File: src/rtl/ntt_perm_pkg.sv
// rtl/ntt_perm_pkg.sv - shared types and step programs for the NTT permutation sequencer
// Purpose: permutation select encodings, sequencer state type, default
//          forward/inverse step programs and a select legality helper.
// Program entry k occupies bits [4k+3:4k] = {run_dp, sel[2:0]}; step 0 is
// in the least significant nibble.
package ntt_perm_pkg;

  typedef enum logic [2:0] {
    PERM_ROT   = 3'd0,
    PERM_GRP17 = 3'd1,
    PERM_GRP5  = 3'd2,
    PERM_NONE  = 3'd3,
    PERM_RADER = 3'd4,
    PERM_CRT   = 3'd5,
    PERM_TRANS = 3'd6
  } perm_sel_e;

  typedef enum logic [2:0] {
    S_IDLE,
    S_SETUP,
    S_CAPTURE,
    S_DP_GO,
    S_DP_WAIT,
    S_FIN
  } seq_state_e;

  // Listed from step 4 (MSB) down to step 0 (LSB).
  localparam logic [19:0] NTT_FWD_PROG = {
    1'b0, PERM_ROT,
    1'b1, PERM_GRP5,
    1'b1, PERM_TRANS,
    1'b1, PERM_CRT,
    1'b0, PERM_RADER
  };

  localparam logic [19:0] NTT_INV_PROG = {
    1'b0, PERM_RADER,
    1'b1, PERM_CRT,
    1'b1, PERM_TRANS,
    1'b1, PERM_GRP5,
    1'b0, PERM_ROT
  };

  // 3 is the reserved slot and 7 has no network mapping.
  function automatic logic sel_is_legal(input logic [2:0] sel);
    return (sel != 3'd3) && (sel != 3'd7);
  endfunction

endpackage

File: src/rtl/ntt_perm_watchdog.sv
// rtl/ntt_perm_watchdog.sv - saturating cycle counter guarding the datapath wait
// Purpose: counts enabled cycles since the last clear; flags expiry at TIMEOUT-1.
// Ports:
//   i_clk      clock
//   i_rst      synchronous active-high reset
//   i_clear    synchronous clear, dominates enable
//   i_enable   count this cycle
//   o_expired  counter has reached TIMEOUT-1 (holds there)
module ntt_perm_watchdog #(
  parameter int TIMEOUT = 1024
) (
  input  logic i_clk,
  input  logic i_rst,
  input  logic i_clear,
  input  logic i_enable,
  output logic o_expired
);

  localparam int W = (TIMEOUT > 1) ? $clog2(TIMEOUT) : 1;

  logic [W-1:0] r_cnt;

  assign o_expired = (r_cnt == W'(TIMEOUT - 1));

  always_ff @(posedge i_clk) begin
    if (i_rst || i_clear) begin
      r_cnt <= '0;
    end else if (i_enable && !o_expired) begin
      r_cnt <= r_cnt + 1'b1;
    end
  end

endmodule

File: src/rtl/ntt_perm_sequencer.sv
// rtl/ntt_perm_sequencer.sv - steps the merged permutation network through the NTT schedule
// Purpose: for each program step, drives perm_select, pulses vec_we once the
//          network has settled, and optionally launches and waits on a datapath stage.
// Ports:
//   i_clk          clock
//   i_rst          synchronous active-high reset
//   i_start        begin a transform (only honoured when idle)
//   i_inverse      program select, sampled with i_start
//   i_dp_done      datapath stage finished (1-cycle pulse)
//   o_perm_select  permutation network select
//   o_vec_we       vector register capture strobe
//   o_dp_start     datapath stage launch pulse
//   o_busy         high whenever not idle
//   o_done         1-cycle pulse on successful completion
//   o_err          sticky: illegal select or datapath timeout
module ntt_perm_sequencer
  import ntt_perm_pkg::*;
#(
  parameter int                     NUM_STEPS = 5,
  parameter int                     PERM_LAT  = 2,
  parameter int                     TIMEOUT   = 1024,
  parameter logic [NUM_STEPS*4-1:0] FWD_PROG  = NTT_FWD_PROG,
  parameter logic [NUM_STEPS*4-1:0] INV_PROG  = NTT_INV_PROG
) (
  input  logic       i_clk,
  input  logic       i_rst,
  input  logic       i_start,
  input  logic       i_inverse,
  input  logic       i_dp_done,
  output logic [2:0] o_perm_select,
  output logic       o_vec_we,
  output logic       o_dp_start,
  output logic       o_busy,
  output logic       o_done,
  output logic       o_err
);

  localparam int SW       = (NUM_STEPS > 1) ? $clog2(NUM_STEPS) : 1;
  localparam int LW       = (PERM_LAT > 1) ? $clog2(PERM_LAT) : 1;
  localparam int LAT_LAST = (PERM_LAT > 1) ? PERM_LAT - 2 : 0;

  seq_state_e        r_state;
  logic [SW-1:0]     r_step;
  logic [LW-1:0]     r_lat_cnt;
  logic              r_inv;
  logic              r_err;

  seq_state_e        w_state_nx;
  logic [SW-1:0]     w_step_nx;
  logic [LW-1:0]     w_lat_nx;
  logic              w_inv_nx;
  logic              w_err_nx;
  logic              w_advance;
  logic              w_enter;
  logic              w_wd_clear;
  logic              w_wd_en;
  logic              w_wd_expired;

  logic [NUM_STEPS*4-1:0] w_prog;
  logic [NUM_STEPS*4-1:0] w_nx_prog;
  logic [3:0]             w_cur_entry;
  logic [SW-1:0]          w_nx_step;
  logic [2:0]             w_nx_sel;
  logic                   w_last_step;

  assign w_last_step = (r_step == SW'(NUM_STEPS - 1));
  assign w_prog      = r_inv ? INV_PROG : FWD_PROG;
  assign w_cur_entry = w_prog[4*r_step +: 4];

  // The step about to be entered: step 0 of the requested program when
  // starting, otherwise the successor of the current step. The last step has
  // no successor, so it wraps to 0 only to keep the index in range.
  assign w_nx_prog = (r_state == S_IDLE) ? (i_inverse ? INV_PROG : FWD_PROG) : w_prog;
  assign w_nx_step = ((r_state == S_IDLE) || w_last_step) ? '0 : r_step + 1'b1;
  assign w_nx_sel  = w_nx_prog[4*w_nx_step +: 3];

  assign o_busy = (r_state != S_IDLE);
  assign o_err  = r_err;

  ntt_perm_watchdog #(
    .TIMEOUT (TIMEOUT)
  ) u_watchdog (
    .i_clk     (i_clk),
    .i_rst     (i_rst),
    .i_clear   (w_wd_clear),
    .i_enable  (w_wd_en),
    .o_expired (w_wd_expired)
  );

  always_ff @(posedge i_clk) begin
    if (i_rst) begin
      r_state   <= S_IDLE;
      r_step    <= '0;
      r_lat_cnt <= '0;
      r_inv     <= 1'b0;
      r_err     <= 1'b0;
    end else begin
      r_state   <= w_state_nx;
      r_step    <= w_step_nx;
      r_lat_cnt <= w_lat_nx;
      r_inv     <= w_inv_nx;
      r_err     <= w_err_nx;
    end
  end

  always_comb begin
    w_state_nx    = r_state;
    w_step_nx     = r_step;
    w_lat_nx      = r_lat_cnt;
    w_inv_nx      = r_inv;
    w_err_nx      = r_err;
    w_advance     = 1'b0;
    w_enter       = 1'b0;
    w_wd_clear    = 1'b1;
    w_wd_en       = 1'b0;
    o_perm_select = 3'd0;
    o_vec_we      = 1'b0;
    o_dp_start    = 1'b0;
    o_done        = 1'b0;

    case (r_state)
      S_IDLE: begin
        if (i_start) begin
          w_inv_nx = i_inverse;
          w_err_nx = 1'b0;
          w_enter  = 1'b1;
        end
      end
      S_SETUP: begin
        o_perm_select = w_cur_entry[2:0];
        if (r_lat_cnt == LW'(LAT_LAST)) begin
          w_state_nx = S_CAPTURE;
        end else begin
          w_lat_nx = r_lat_cnt + 1'b1;
        end
      end
      S_CAPTURE: begin
        o_perm_select = w_cur_entry[2:0];
        o_vec_we      = 1'b1;
        if (w_cur_entry[3]) begin
          w_state_nx = S_DP_GO;
        end else begin
          w_advance = 1'b1;
        end
      end
      S_DP_GO: begin
        // Watchdog starts counting on the launch cycle, so expiry lands
        // exactly TIMEOUT cycles after dp_start.
        o_dp_start = 1'b1;
        w_wd_clear = 1'b0;
        w_wd_en    = 1'b1;
        w_state_nx = S_DP_WAIT;
      end
      S_DP_WAIT: begin
        w_wd_clear = 1'b0;
        w_wd_en    = 1'b1;
        // Completion wins over a coincident expiry.
        if (i_dp_done) begin
          w_advance = 1'b1;
        end else if (w_wd_expired) begin
          w_err_nx   = 1'b1;
          w_state_nx = S_IDLE;
        end
      end
      S_FIN: begin
        o_done     = 1'b1;
        w_state_nx = S_IDLE;
      end
      default: begin
        w_state_nx = S_IDLE;
      end
    endcase

    if (w_advance) begin
      if (w_last_step) begin
        w_state_nx = S_FIN;
      end else begin
        w_enter = 1'b1;
      end
    end

    // Legality is judged as a step is entered, so an illegal step never
    // drives the network or strobes vec_we, whatever PERM_LAT is.
    if (w_enter) begin
      w_step_nx = w_nx_step;
      w_lat_nx  = '0;
      if (!sel_is_legal(w_nx_sel)) begin
        w_err_nx   = 1'b1;
        w_state_nx = S_IDLE;
      end else begin
        w_state_nx = (PERM_LAT > 1) ? S_SETUP : S_CAPTURE;
      end
    end
  end

endmodule
File: config.mk
export PLATFORM = ihp-sg13g2
export DESIGN_NAME = ntt_perm_sequencer
export DESIGN_NICKNAME = d
export VERILOG_FILES = /design/src/rtl/ntt_perm_pkg.sv /design/src/rtl/ntt_perm_watchdog.sv /design/src/rtl/ntt_perm_sequencer.sv
export SDC_FILE = /design/constraint.sdc
export NUM_CORES = 1
export LEC_CHECK = 0
export ABC_AREA = 1
export BUFFER_PORTS_ARGS = -buffer_cell sg13g2_buf_2
export CAP_MARGIN = 20
export CORE_AREA = 18 18 81 84
export CTS_BUF_LIST = sg13g2_buf_2 sg13g2_buf_4 sg13g2_buf_8
export CTS_CLUSTER_DIAMETER = 40
export DETAILED_ROUTE_END_ITERATION = 6
export DIE_AREA = 0 0 99 102
export PLACE_DENSITY = 0.84
export SLEW_MARGIN = 20
export SYNTH_ARGS = -nofsm -noshare
export SYNTH_HDL_FRONTEND = slang
export SYNTH_SLANG_ARGS = --single-unit
File: constraint.sdc
create_clock -name i_clk -period 1.05 [get_ports i_clk]
set_clock_uncertainty 0.15 [all_clocks]
set_input_delay 0.0525 -clock i_clk [delete_from_list [all_inputs] [get_ports i_clk]]
set_output_delay 0.0525 -clock i_clk [all_outputs]
set_load 0.05 [all_outputs]
==> impl_metrics.json, run 1 <==
{
  "ys_types": 20,
  "synth_area_leaders": "dfrbpq_1 (44%), nand2_1 (10%), a21oi_1 (9.9%), nand3_1 (9.0%), inv_1 (4.3%)",
  "syn_area_um2": 2010,
  "rows": 17,
  "drv_fanout": 0,
  "slew_headroom": 0.928,
  "hold_end": "o_err",
  "synth_ff_type": "dfrbpq_1",
  "nNetsFinal": 256,
  "dp_hpwl_um": 3290,
  "tns_ns": -4.77,
  "whs_path_depth": 2,
  "grt_max_degree": 8,
  "violations": "setup timing",
  "reg2reg_depth": 6,
  "drt-total-wl_um": 6390,
  "clock-sinks": 18,
  "yosys_warnings": 1,
  "max_freq_mhz": 760,
  "p_total_mw": 1.48,
  "share_seq_of_total_power": 0.641,
  "p_sw_frac": 0.219,
  "via_count": 1527,
  "postRouteAntennaNets": 0,
  "stdcell_count": 252,
  "drc": 0,
  "n_antenna_cell": 0,
  "insertion_delay_ns": 0.22,
  "placed_cell_area_um2": 2540,
  "place.gp.congestion": 0.491,
  "drt_iter0_markers": 151,
  "finalSetupViolations": 25,
  "yosys-top-cells-count": "nand2_1 (28), a21oi_1 (22), nand3_1 (20)",
  "overflow": 0,
  "post-route-min-period_ns": 1.32,
  "dieArea_um2": 10100,
  "synthCells": 147,
  "grt_pass1_vias": 1393,
  "avgSynthCellArea_um2": 13.7,
  "grt_pass1_wl_um": 8950,
  "timing.rr.start": "u_watchdog.r_cnt[1]",
  "power_density_nw_per_um2": 455,
  "fin_crit_sh": 1.25,
  "intPower_mw": 1.16,
  "tap_cells": 0,
  "wl_metal4_um": 856,
  "ir_drop_v": 0.00430,
  "yosysTopAreaCell": "dfrbpq_1",
  "maxCapViolations": 0,
  "critPathMaxFanout": 7,
  "status": "finished with violations",
  "cp-start-kind": "register",
  "cts_buffers": 5,
  "synth_seq_area_share": 0.438,
  "vias_per_cell": 6.06,
  "ios": 13,
  "rsz0062_at_grt": "true",
  "synth_most_common_cell": "nand2_1",
  "hold_path.class": "register to register",
  "tightest_slew_ns": 0.181,
  "cts_buffer_depth": 2,
  "yosysTopAreaCellShare": 0.438,
  "cts_tree": "done",
  "die_w_um": 99,
  "worst_slack_ns": -0.267,
  "drive_above_1_share": 0.389,
  "cp-end-kind": "register",
  "antenna_found_initial": 0,
  "hold_start": "o_err",
  "power.switching_uw": 323,
  "final_hold_viol_count": 0,
  "area_growth_pct": 61.5,
  "metal3_length_um": 2310,
  "routedWlPerCell_um": 25.4,
  "wl_metal2_um": 3230,
  "numPortBuffers": 12,
  "start_util": 0.502,
  "final_area_um2": 3250,
  "worstReg2RegEnd": "u_watchdog.r_cnt[2]",
  "reg2reg_setup_slack_ns": -0.27,
  "cts_root_buf": "buf_2",
  "clk_pin_slew_ns": 0.06,
  "fill_cells": 148,
  "slew_viol_final": 0,
  "leakagePower_nw": 75.4,
  "combinationalPowerShare": 0.157,
  "crit_type": "register to register",
  "placed_cells": 211,
  "worstPathRequired_ns": 0.98,
  "ys_seq_elements": 18,
  "die_h_um": 102,
  "htreeDepth": 2,
  "pwr-share-clk": 0.201,
  "core_um2": 4010,
  "grt_usage": 0.0836,
  "drtPass1Iterations": 4,
  "cp.arrival_ns": 1.24
}
-- worst max-delay path, stage by stage (launching register included) --
cell      delay [ns]
dfrbpq_2        0.21
nand3_1         0.14
nor3_2          0.15
nand3_1         0.19
nand2_2         0.19
nand2_2         0.09
a21oi_2         0.07
-- cell type report --
type	count	area [um2]	area share
clock buffers	6	54.4	0.0168
inverters	17	105	0.0324
repair buffers	82	853	0.262
tie cells	18	131	0.0402
multi-input cells	109	1200	0.370
flip-flops and latches	18	893	0.275
clock inverters	2	10.9	0.00335
-- worst max path at each step --
stage,end,startpoint,slack (ns),cells past startpoint
6_report,u_watchdog.r_cnt[2],u_watchdog.r_cnt[1],-0.27,6
5_1_grt,u_watchdog.r_cnt[7],u_watchdog.r_cnt[1],-0.32,6
4_1_cts,o_perm_select[2],r_step[1],-0.16,6
3_5_place_dp,u_watchdog.r_cnt[5],u_watchdog.r_cnt[1],-0.10,8
3_3_place_gp,u_watchdog.r_cnt[1],r_state[1],-0.06,5
2_1_floorplan,r_step[0],r_state[0],-0.02,7
-- timing repair --
item	4_1_cts	5_1_grt
pin swaps	13	17
setup buffers	21	11
hold buffers	4	0
setup endpoints to repair	23	25
endpoints found under the hold margin	7	0
resized for setup	46	30
-- layer usage --
layer	global-route usage	share of wire	up-vias
Metal1	-	-	689
Metal4	0.0216	0.13	0
Metal2	0.228	0.51	721
Metal5	0	0	-
Metal3	0.101	0.36	117
-- cells by family (layout without fill, tap and decap cells) --
| family | Yosys count | after routing | share of synthesized area |
|---|---|---|---|
| AO/OA/AOI/OAI | 24 | 24 | 0.108 |
| XOR/XNOR | 7 | 7 | 0.0505 |
| buffers and inverters | 19 | 107 | 0.0658 |
| flip-flops | 18 | 18 | 0.438 |
| other | 1 | 18 | 0.00361 |
| AND/OR/NAND/NOR | 78 | 78 | 0.334 |
-- power groups by stage --
stage	logic, mW	clock network (mW)	registers, mW
2_1_floorplan	0.0940	0	0.962
6_report	0.232	0.298	0.949
4_1_cts	0.206	0.282	0.948
5_1_grt	0.248	0.325	0.949
3_5_place_dp	0.147	0	0.963
3_3_place_gp	0.141	0	0.963
-- through the flow --
stage,utilization,hold WS (ns),worst slack (ns)
after global routing,0.810,0.192,-0.319
after floorplan,-,-0.0448,-0.0224
final,0.810,0.162,-0.267
after CTS,0.759,0.142,-0.156
after detailed placement,0.633,0.0649,-0.101
after global placement,0.633,0.0539,-0.0557
-- flip-flops by register name, indices dropped and copies added, names as in the netlist --
register and count:
r_step 3, u_watchdog.r_cnt 10, r_inv 1, o_err 1
r_state 3
-- layout by cell type (no fill, tap or decap), types with 8 or more instances in the layout --
cell type / instances
nand3_1: 20
inv_1: 14
nor3_2: 9
nand2_1: 10
a21oi_1: 8
buf_2: 25
buf_1: 47
nand2_2: 20
tiehi: 18
dfrbpq_1: 12
a21oi_2: 14
buf_8: 11
No activity file was read; power rests on OpenSTA's default activity.
==> inputs of run 2 (changes only) <==
Settings changed: PLACE_DENSITY 0.84 to 0.81.
Clock period 1.05 ns to 1.4 ns, I/O delays scaled along.
==> run 2 against run 1 <==
Against the previous run:
- wire length fell by 44%
- cell count fell by 23%
- clock-buffer cell count fell by 1
- the run now ends clean
- cell area fell by 26%
- largest power group unchanged
- sequential cell count did not move
- clock power fell by 37%
- maximum frequency fell by 1.3%
==> impl_metrics.json, run 2 (synthesis results as in run 1) <==
{
  "final_util": 0.597,
  "critPathLaunch": "u_watchdog.r_cnt[2]",
  "crit_type": "register to register",
  "slowest_delay_ns": 0.23,
  "leakagePower_nw": 110,
  "tightest_slew_ns": 0.187,
  "slowest_stage": "dfrbpq_1",
  "hold_start": "i_start",
  "dp_hpwl_um": 2680,
  "top_regs": "u_watchdog.r_cnt x10, r_state x3, r_step x3",
  "drt-total-wl_um": 3560,
  "finalSetupViolations": 0,
  "final_common_cell": "nand2_1",
  "rows": 17,
  "status": "complete, no violations",
  "grt_max_degree": 9,
  "drv_fanout": 0,
  "maxCapViolations": 0,
  "clock-sinks": 18,
  "critPathMaxFanout": 7,
  "crit_chain": "nand3_1 > nor3_2 > nand3_1 > nand2_2 > nand2_1 > a21oi_1",
  "cts_tree": "done",
  "place.gp.congestion": 0.491,
  "max_freq_mhz": 750,
  "cts_root_buf": "buf_2",
  "cp-start-kind": "register",
  "dieArea_um2": 10100,
  "largest_register_ffs": 10,
  "cp.arrival_ns": 1.24,
  "drtPass1Iterations": 4,
  "drt_iter0_markers": 78,
  "clk_pin_slew_ns": 0.06,
  "mostFrequentLayoutCells": "nand2_1 (28), a21oi_1 (22), nand3_1 (20)",
  "worst_path_most_repeated_cell": "nand3_1",
  "die_w_um": 99,
  "die_h_um": 102,
  "grt_usage": 0.0533,
  "final_hold_viol_count": 0,
  "p_total_uw": 999,
  "start_util": 0.502,
  "n_antenna_cell": 0,
  "post-route-min-period_ns": 1.33,
  "hold_path.class": "input port to register",
  "slew_viol_final": 0,
  "antenna_found_initial": 0,
  "insertion_delay_ns": 0.20,
  "area_growth_pct": 19.0,
  "power_density_nw_per_um2": 417,
  "drc": 0,
  "timing.rr.start": "u_watchdog.r_cnt[2]",
  "worstPathRequired_ns": 1.31,
  "whs_ns": 0.0611,
  "cts_buffer_depth": 2,
  "grt_pass1_vias": 1030,
  "ios": 13,
  "core_um2": 4010,
  "overflow": 0,
  "routedWlPerCell_um": 18.4,
  "nNetsFinal": 199,
  "numPortBuffers": 12,
  "vias_per_cell": 5.52,
  "regMostFlops": "u_watchdog.r_cnt",
  "tap_cells": 0,
  "fin_crit_sh": 0.953,
  "grt_pass1_wl_um": 5900,
  "htreeDepth": 2,
  "tns_ns": 0,
  "drive_above_1_share": 0.129,
  "slew_headroom": 0.926,
  "via_count": 1070,
  "cp-end-kind": "register",
  "postRouteAntennaNets": 0,
  "cts_buffers": 5,
  "ir_drop_v": 0.00477
}
run 2: changes by cell type in the layout (fill, tap and decap cells not counted), moves of 7 or more:
cell and delta:
nor3_2 -7, a21oi_1 +14, a21oi_2 -14, nand2_2 -18, buf_2 -9, buf_8 -11
nand2_1 +18, nor3_1 +7, buf_1 -37
run 2: through the flow:
| step | setup WS, ns | cells | cell area [um2] |
|---|---|---|---|
| after CTS | 0.0925 | 188 | 2340 |
| final | 0.0663 | 194 | 2400 |
| after global routing | -0.0546 | 194 | 2400 |
| after detailed placement | 0.112 | 178 | 2240 |
| after global placement | 0.167 | 178 | 2240 |
| after floorplan | -0.00537 | 164 | 2140 |
run 2: power breakdown:
group	internal, mW	switching [mW]
Sequential	0.704	0.00739
Clock	0.0752	0.114
Combinational	0.0318	0.0667
Total	0.811	0.188
run 2: layer usage:
layer   GRT usage  share of wire  vias up  wire [um]
Metal1          -              -      575          -
Metal2      0.140           0.55      466       1960
Metal3     0.0754           0.39       29       1400
Metal4    0.00517          0.055        0        197
Metal5          0              0        -          0
run 2: timing repair:
action                                  CTS  global route
endpoints found under the setup margin    0            10
setup buffers                             0             6
gates resized for setup                   0             2
hold buffers                              3             0
hold endpoints to repair                  6             0
run 2: worst paths after layout:
path | end | slack [ns] | depth (start not counted)
worst max-delay path | u_watchdog.r_cnt[2] | 0.07 | 6
worst min-delay path | r_step[2] | 0.06 | 5
worst max register to register | u_watchdog.r_cnt[2] | 0.07 | 6
worst min register to register | u_watchdog.r_cnt[6] | 0.15 | 2
run 2: cell type report:
type | count | area, um2
Timing Repair Buffer | 25 | 236
Tie cell | 18 | 131
Inverter | 17 | 94.3
Multi-Input combinational cell | 109 | 996
Clock inverter | 2 | 10.9
Fill cell | 216 | 1610
Clock buffer | 5 | 45.4
Sequential cell | 18 | 882
run 2: worst max-delay path: cells and delay by family (launching register included):
| family | cells | cell delay, ns |
|---|---|---|
| DFF | 1 | 0.23 |
| AOI/OAI and AO/OA | 1 | 0.08 |
| and+or+nand+nor | 5 | 0.74 |
==> inputs of run 3 (changes only) <==
Settings changed: PLACE_DENSITY 0.81 to 0.84.
Clock period 1.4 ns to 1.2 ns, I/O delays scaled along.
==> run 3 against run 2 <==
Against the previous run:
- the flow now finishes with violations (setup timing)
- clock power rose by 20%
- worst hold slack got worse by 0.019 ns
- power rose by 20%
- cell count rose by 10%
- core utilization rose by 7.6 points
- maximum frequency rose by 9.3%
- combinational power rose by 44%
- cell area rose by 13%
- sequential cell count did not move
- first-iteration DRC count rose by 58%
- worst setup slack got worse by 0.087 ns
- non-clock buffer count rose by 20
==> impl_metrics.json, run 3 (synthesis results as in run 1) <==
{
  "crit_cells": 7,
  "nNetsFinal": 219,
  "tap_cells": 0,
  "power_density_nw_per_um2": 445,
  "wl_metal4_um": 249,
  "path_buf_inv": 1,
  "metal3_length_um": 1450,
  "grt_pass1_wl_um": 6100,
  "fill_cells": 215,
  "insertion_delay_ns": 0.19,
  "largest_register_ffs": 10,
  "timing.rr.start": "u_watchdog.r_cnt[2]",
  "violations": "setup timing",
  "cts_tree": "done",
  "whs_ns": 0.0424,
  "max_freq_mhz": 819,
  "slowest_delay_ns": 0.22,
  "hold_path.class": "input port to register",
  "drc": 0,
  "crit_type": "register to register",
  "clock-sinks": 18,
  "cp-end-kind": "register",
  "via_count": 1182,
  "drive_above_1_share": 0.271,
  "drv_fanout": 0,
  "grt_usage": 0.0554,
  "slowest_stage": "dfrbpq_2",
  "cts_buffer_depth": 2,
  "final_hold_viol_count": 0,
  "dieArea_um2": 10100,
  "p_total_mw": 1.20,
  "critPathTopFamily": "simple AND/OR/NAND/NOR gates",
  "placed_cells": 188,
  "drt-total-wl_um": 4140,
  "postRouteAntennaNets": 0,
  "area_growth_pct": 34.3,
  "cp.arrival_ns": 1.14,
  "stdcell_count": 214,
  "overflow": 0,
  "ir_drop_v": 0.00279,
  "fin_crit_sh": 1.02,
  "mostFrequentLayoutCells": "buf_1 (28), nand2_1 (22), nand3_1 (20), tiehi (18), a21oi_1 (17)",
  "drt_iter0_markers": 123,
  "htreeDepth": 2,
  "regMostFlops": "u_watchdog.r_cnt",
  "grt_pass1_vias": 1093,
  "final_area_um2": 2700,
  "tightest_slew_ns": 0.182,
  "cts_root_buf": "buf_2",
  "core_um2": 4010,
  "critPathLaunch": "u_watchdog.r_cnt[2]",
  "clk_pin_slew_ns": 0.06,
  "wl_metal2_um": 2420,
  "placed_cell_area_um2": 2320,
  "n_antenna_cell": 0,
  "post-route-min-period_ns": 1.22,
  "slew_headroom": 0.927,
  "reg2reg_depth": 7,
  "numPortBuffers": 12,
  "cp-start-kind": "register",
  "slew_viol_final": 0,
  "worst_slack_ns": -0.0203,
  "rows": 17,
  "final_common_cell": "buf_1",
  "leakagePower_nw": 93.9,
  "cts_buffers": 5,
  "pre_cts_slack_ns": -0.0595,
  "critPathMaxFanout": 4,
  "antenna_found_initial": 0,
  "reg2reg_setup_slack_ns": -0.02,
  "routedWlPerCell_um": 19.3,
  "drtPass1Iterations": 4,
  "finalSetupViolations": 1,
  "grt_max_degree": 8,
  "rsz0062_at_grt": "true",
  "start_util": 0.502,
  "crit_chain": "nand3_1 > nor3_2 > nand3_1 > buf_1 > nor2_1 > a21oi_1 > nor2_1",
  "cp-endpoint": "o_err",
  "worstReg2RegEnd": "o_err",
  "die_h_um": 102,
  "place.gp.congestion": 0.492,
  "status": "finished with violations",
  "dp_hpwl_um": 2790,
  "vias_per_cell": 5.52,
  "worstPathRequired_ns": 1.12,
  "top_regs": "u_watchdog.r_cnt x10, r_state x3, r_step x3",
  "ios": 13,
  "maxCapViolations": 0,
  "die_w_um": 99
}
-- run 3: cell count changes in the layout (fill, tap and decap cells not counted), moves of 2 or more --
cell	previous run	this run
a21oi_1	22	17
nor3_2	2	7
dfrbpq_2	0	10
nor2_1	7	5
buf_1	10	28
a21oi_2	0	5
nor3_1	8	3
inv_4	0	2
nand2_1	28	22
nor2_2	0	2
dfrbpq_1	18	8
nand2_2	2	8
inv_1	18	15
buf_8	0	2
-- run 3: what timing repair did --
item                                    CTS  global route
hold buffers                              3             0
hold endpoints to repair                  7             0
setup buffers                             2            14
endpoints found under the setup margin    8            17
pin swaps                                 2            13
gates resized for setup                  10            30
-- run 3: worst min-delay path by stage --
stage,slack (ns),depth (start not counted),end,startpoint
2_1_floorplan,-0.04,1,r_state[0],i_rst
3_5_place_dp,0.07,2,r_step[0],i_rst
6_report,0.04,4,r_inv,i_start
4_1_cts,0.009,4,r_inv,i_start
3_3_place_gp,0.06,2,r_state[0],i_rst
5_1_grt,0.04,4,r_inv,i_start
-- run 3: report_power, final --
group	internal [mW]	switching, mW
Clock	0.0879	0.138
Sequential	0.826	0.00982
Combinational	0.0537	0.0886
-- run 3: worst register-to-register path: cells and delay by family, from the launching register on --
family,cells,stage delay (ns)
buffers and inverters,1,0.12
AND/OR/NAND/NOR,5,0.56
AO/OA/AOI/OAI,1,0.06
flip-flops,1,0.22
-- run 3: per-stage QoR --
step	util	TNS [ns]
after floorplan	-	-0.564
after global placement	0.577	-0.00886
after detailed placement	0.577	-0.158
after CTS	0.617	-0.00570
after global routing	0.674	-0.729
final	0.674	-0.0203
-- run 3: cell type report --
type | instances | area (um2) | area share
Clock buffer | 5 | 45.4 | 0.0168
Tie cell | 18 | 131 | 0.0484
Clock inverter | 2 | 10.9 | 0.00403
Multi-Input combinational cell | 109 | 1090 | 0.403
Timing Repair Buffer | 45 | 419 | 0.155
Sequential cell | 18 | 900 | 0.333
Inverter | 17 | 107 | 0.0396
-- run 3: layer usage --
| metal | share of wire | vias up | global-route usage |
|---|---|---|---|
| Metal1 | - | 610 | - |
| Metal5 | 0.0058 | - | 0 |
| Metal4 | 0.060 | 3 | 0.000470 |
| Metal3 | 0.35 | 39 | 0.0754 |
| Metal2 | 0.58 | 530 | 0.154 |
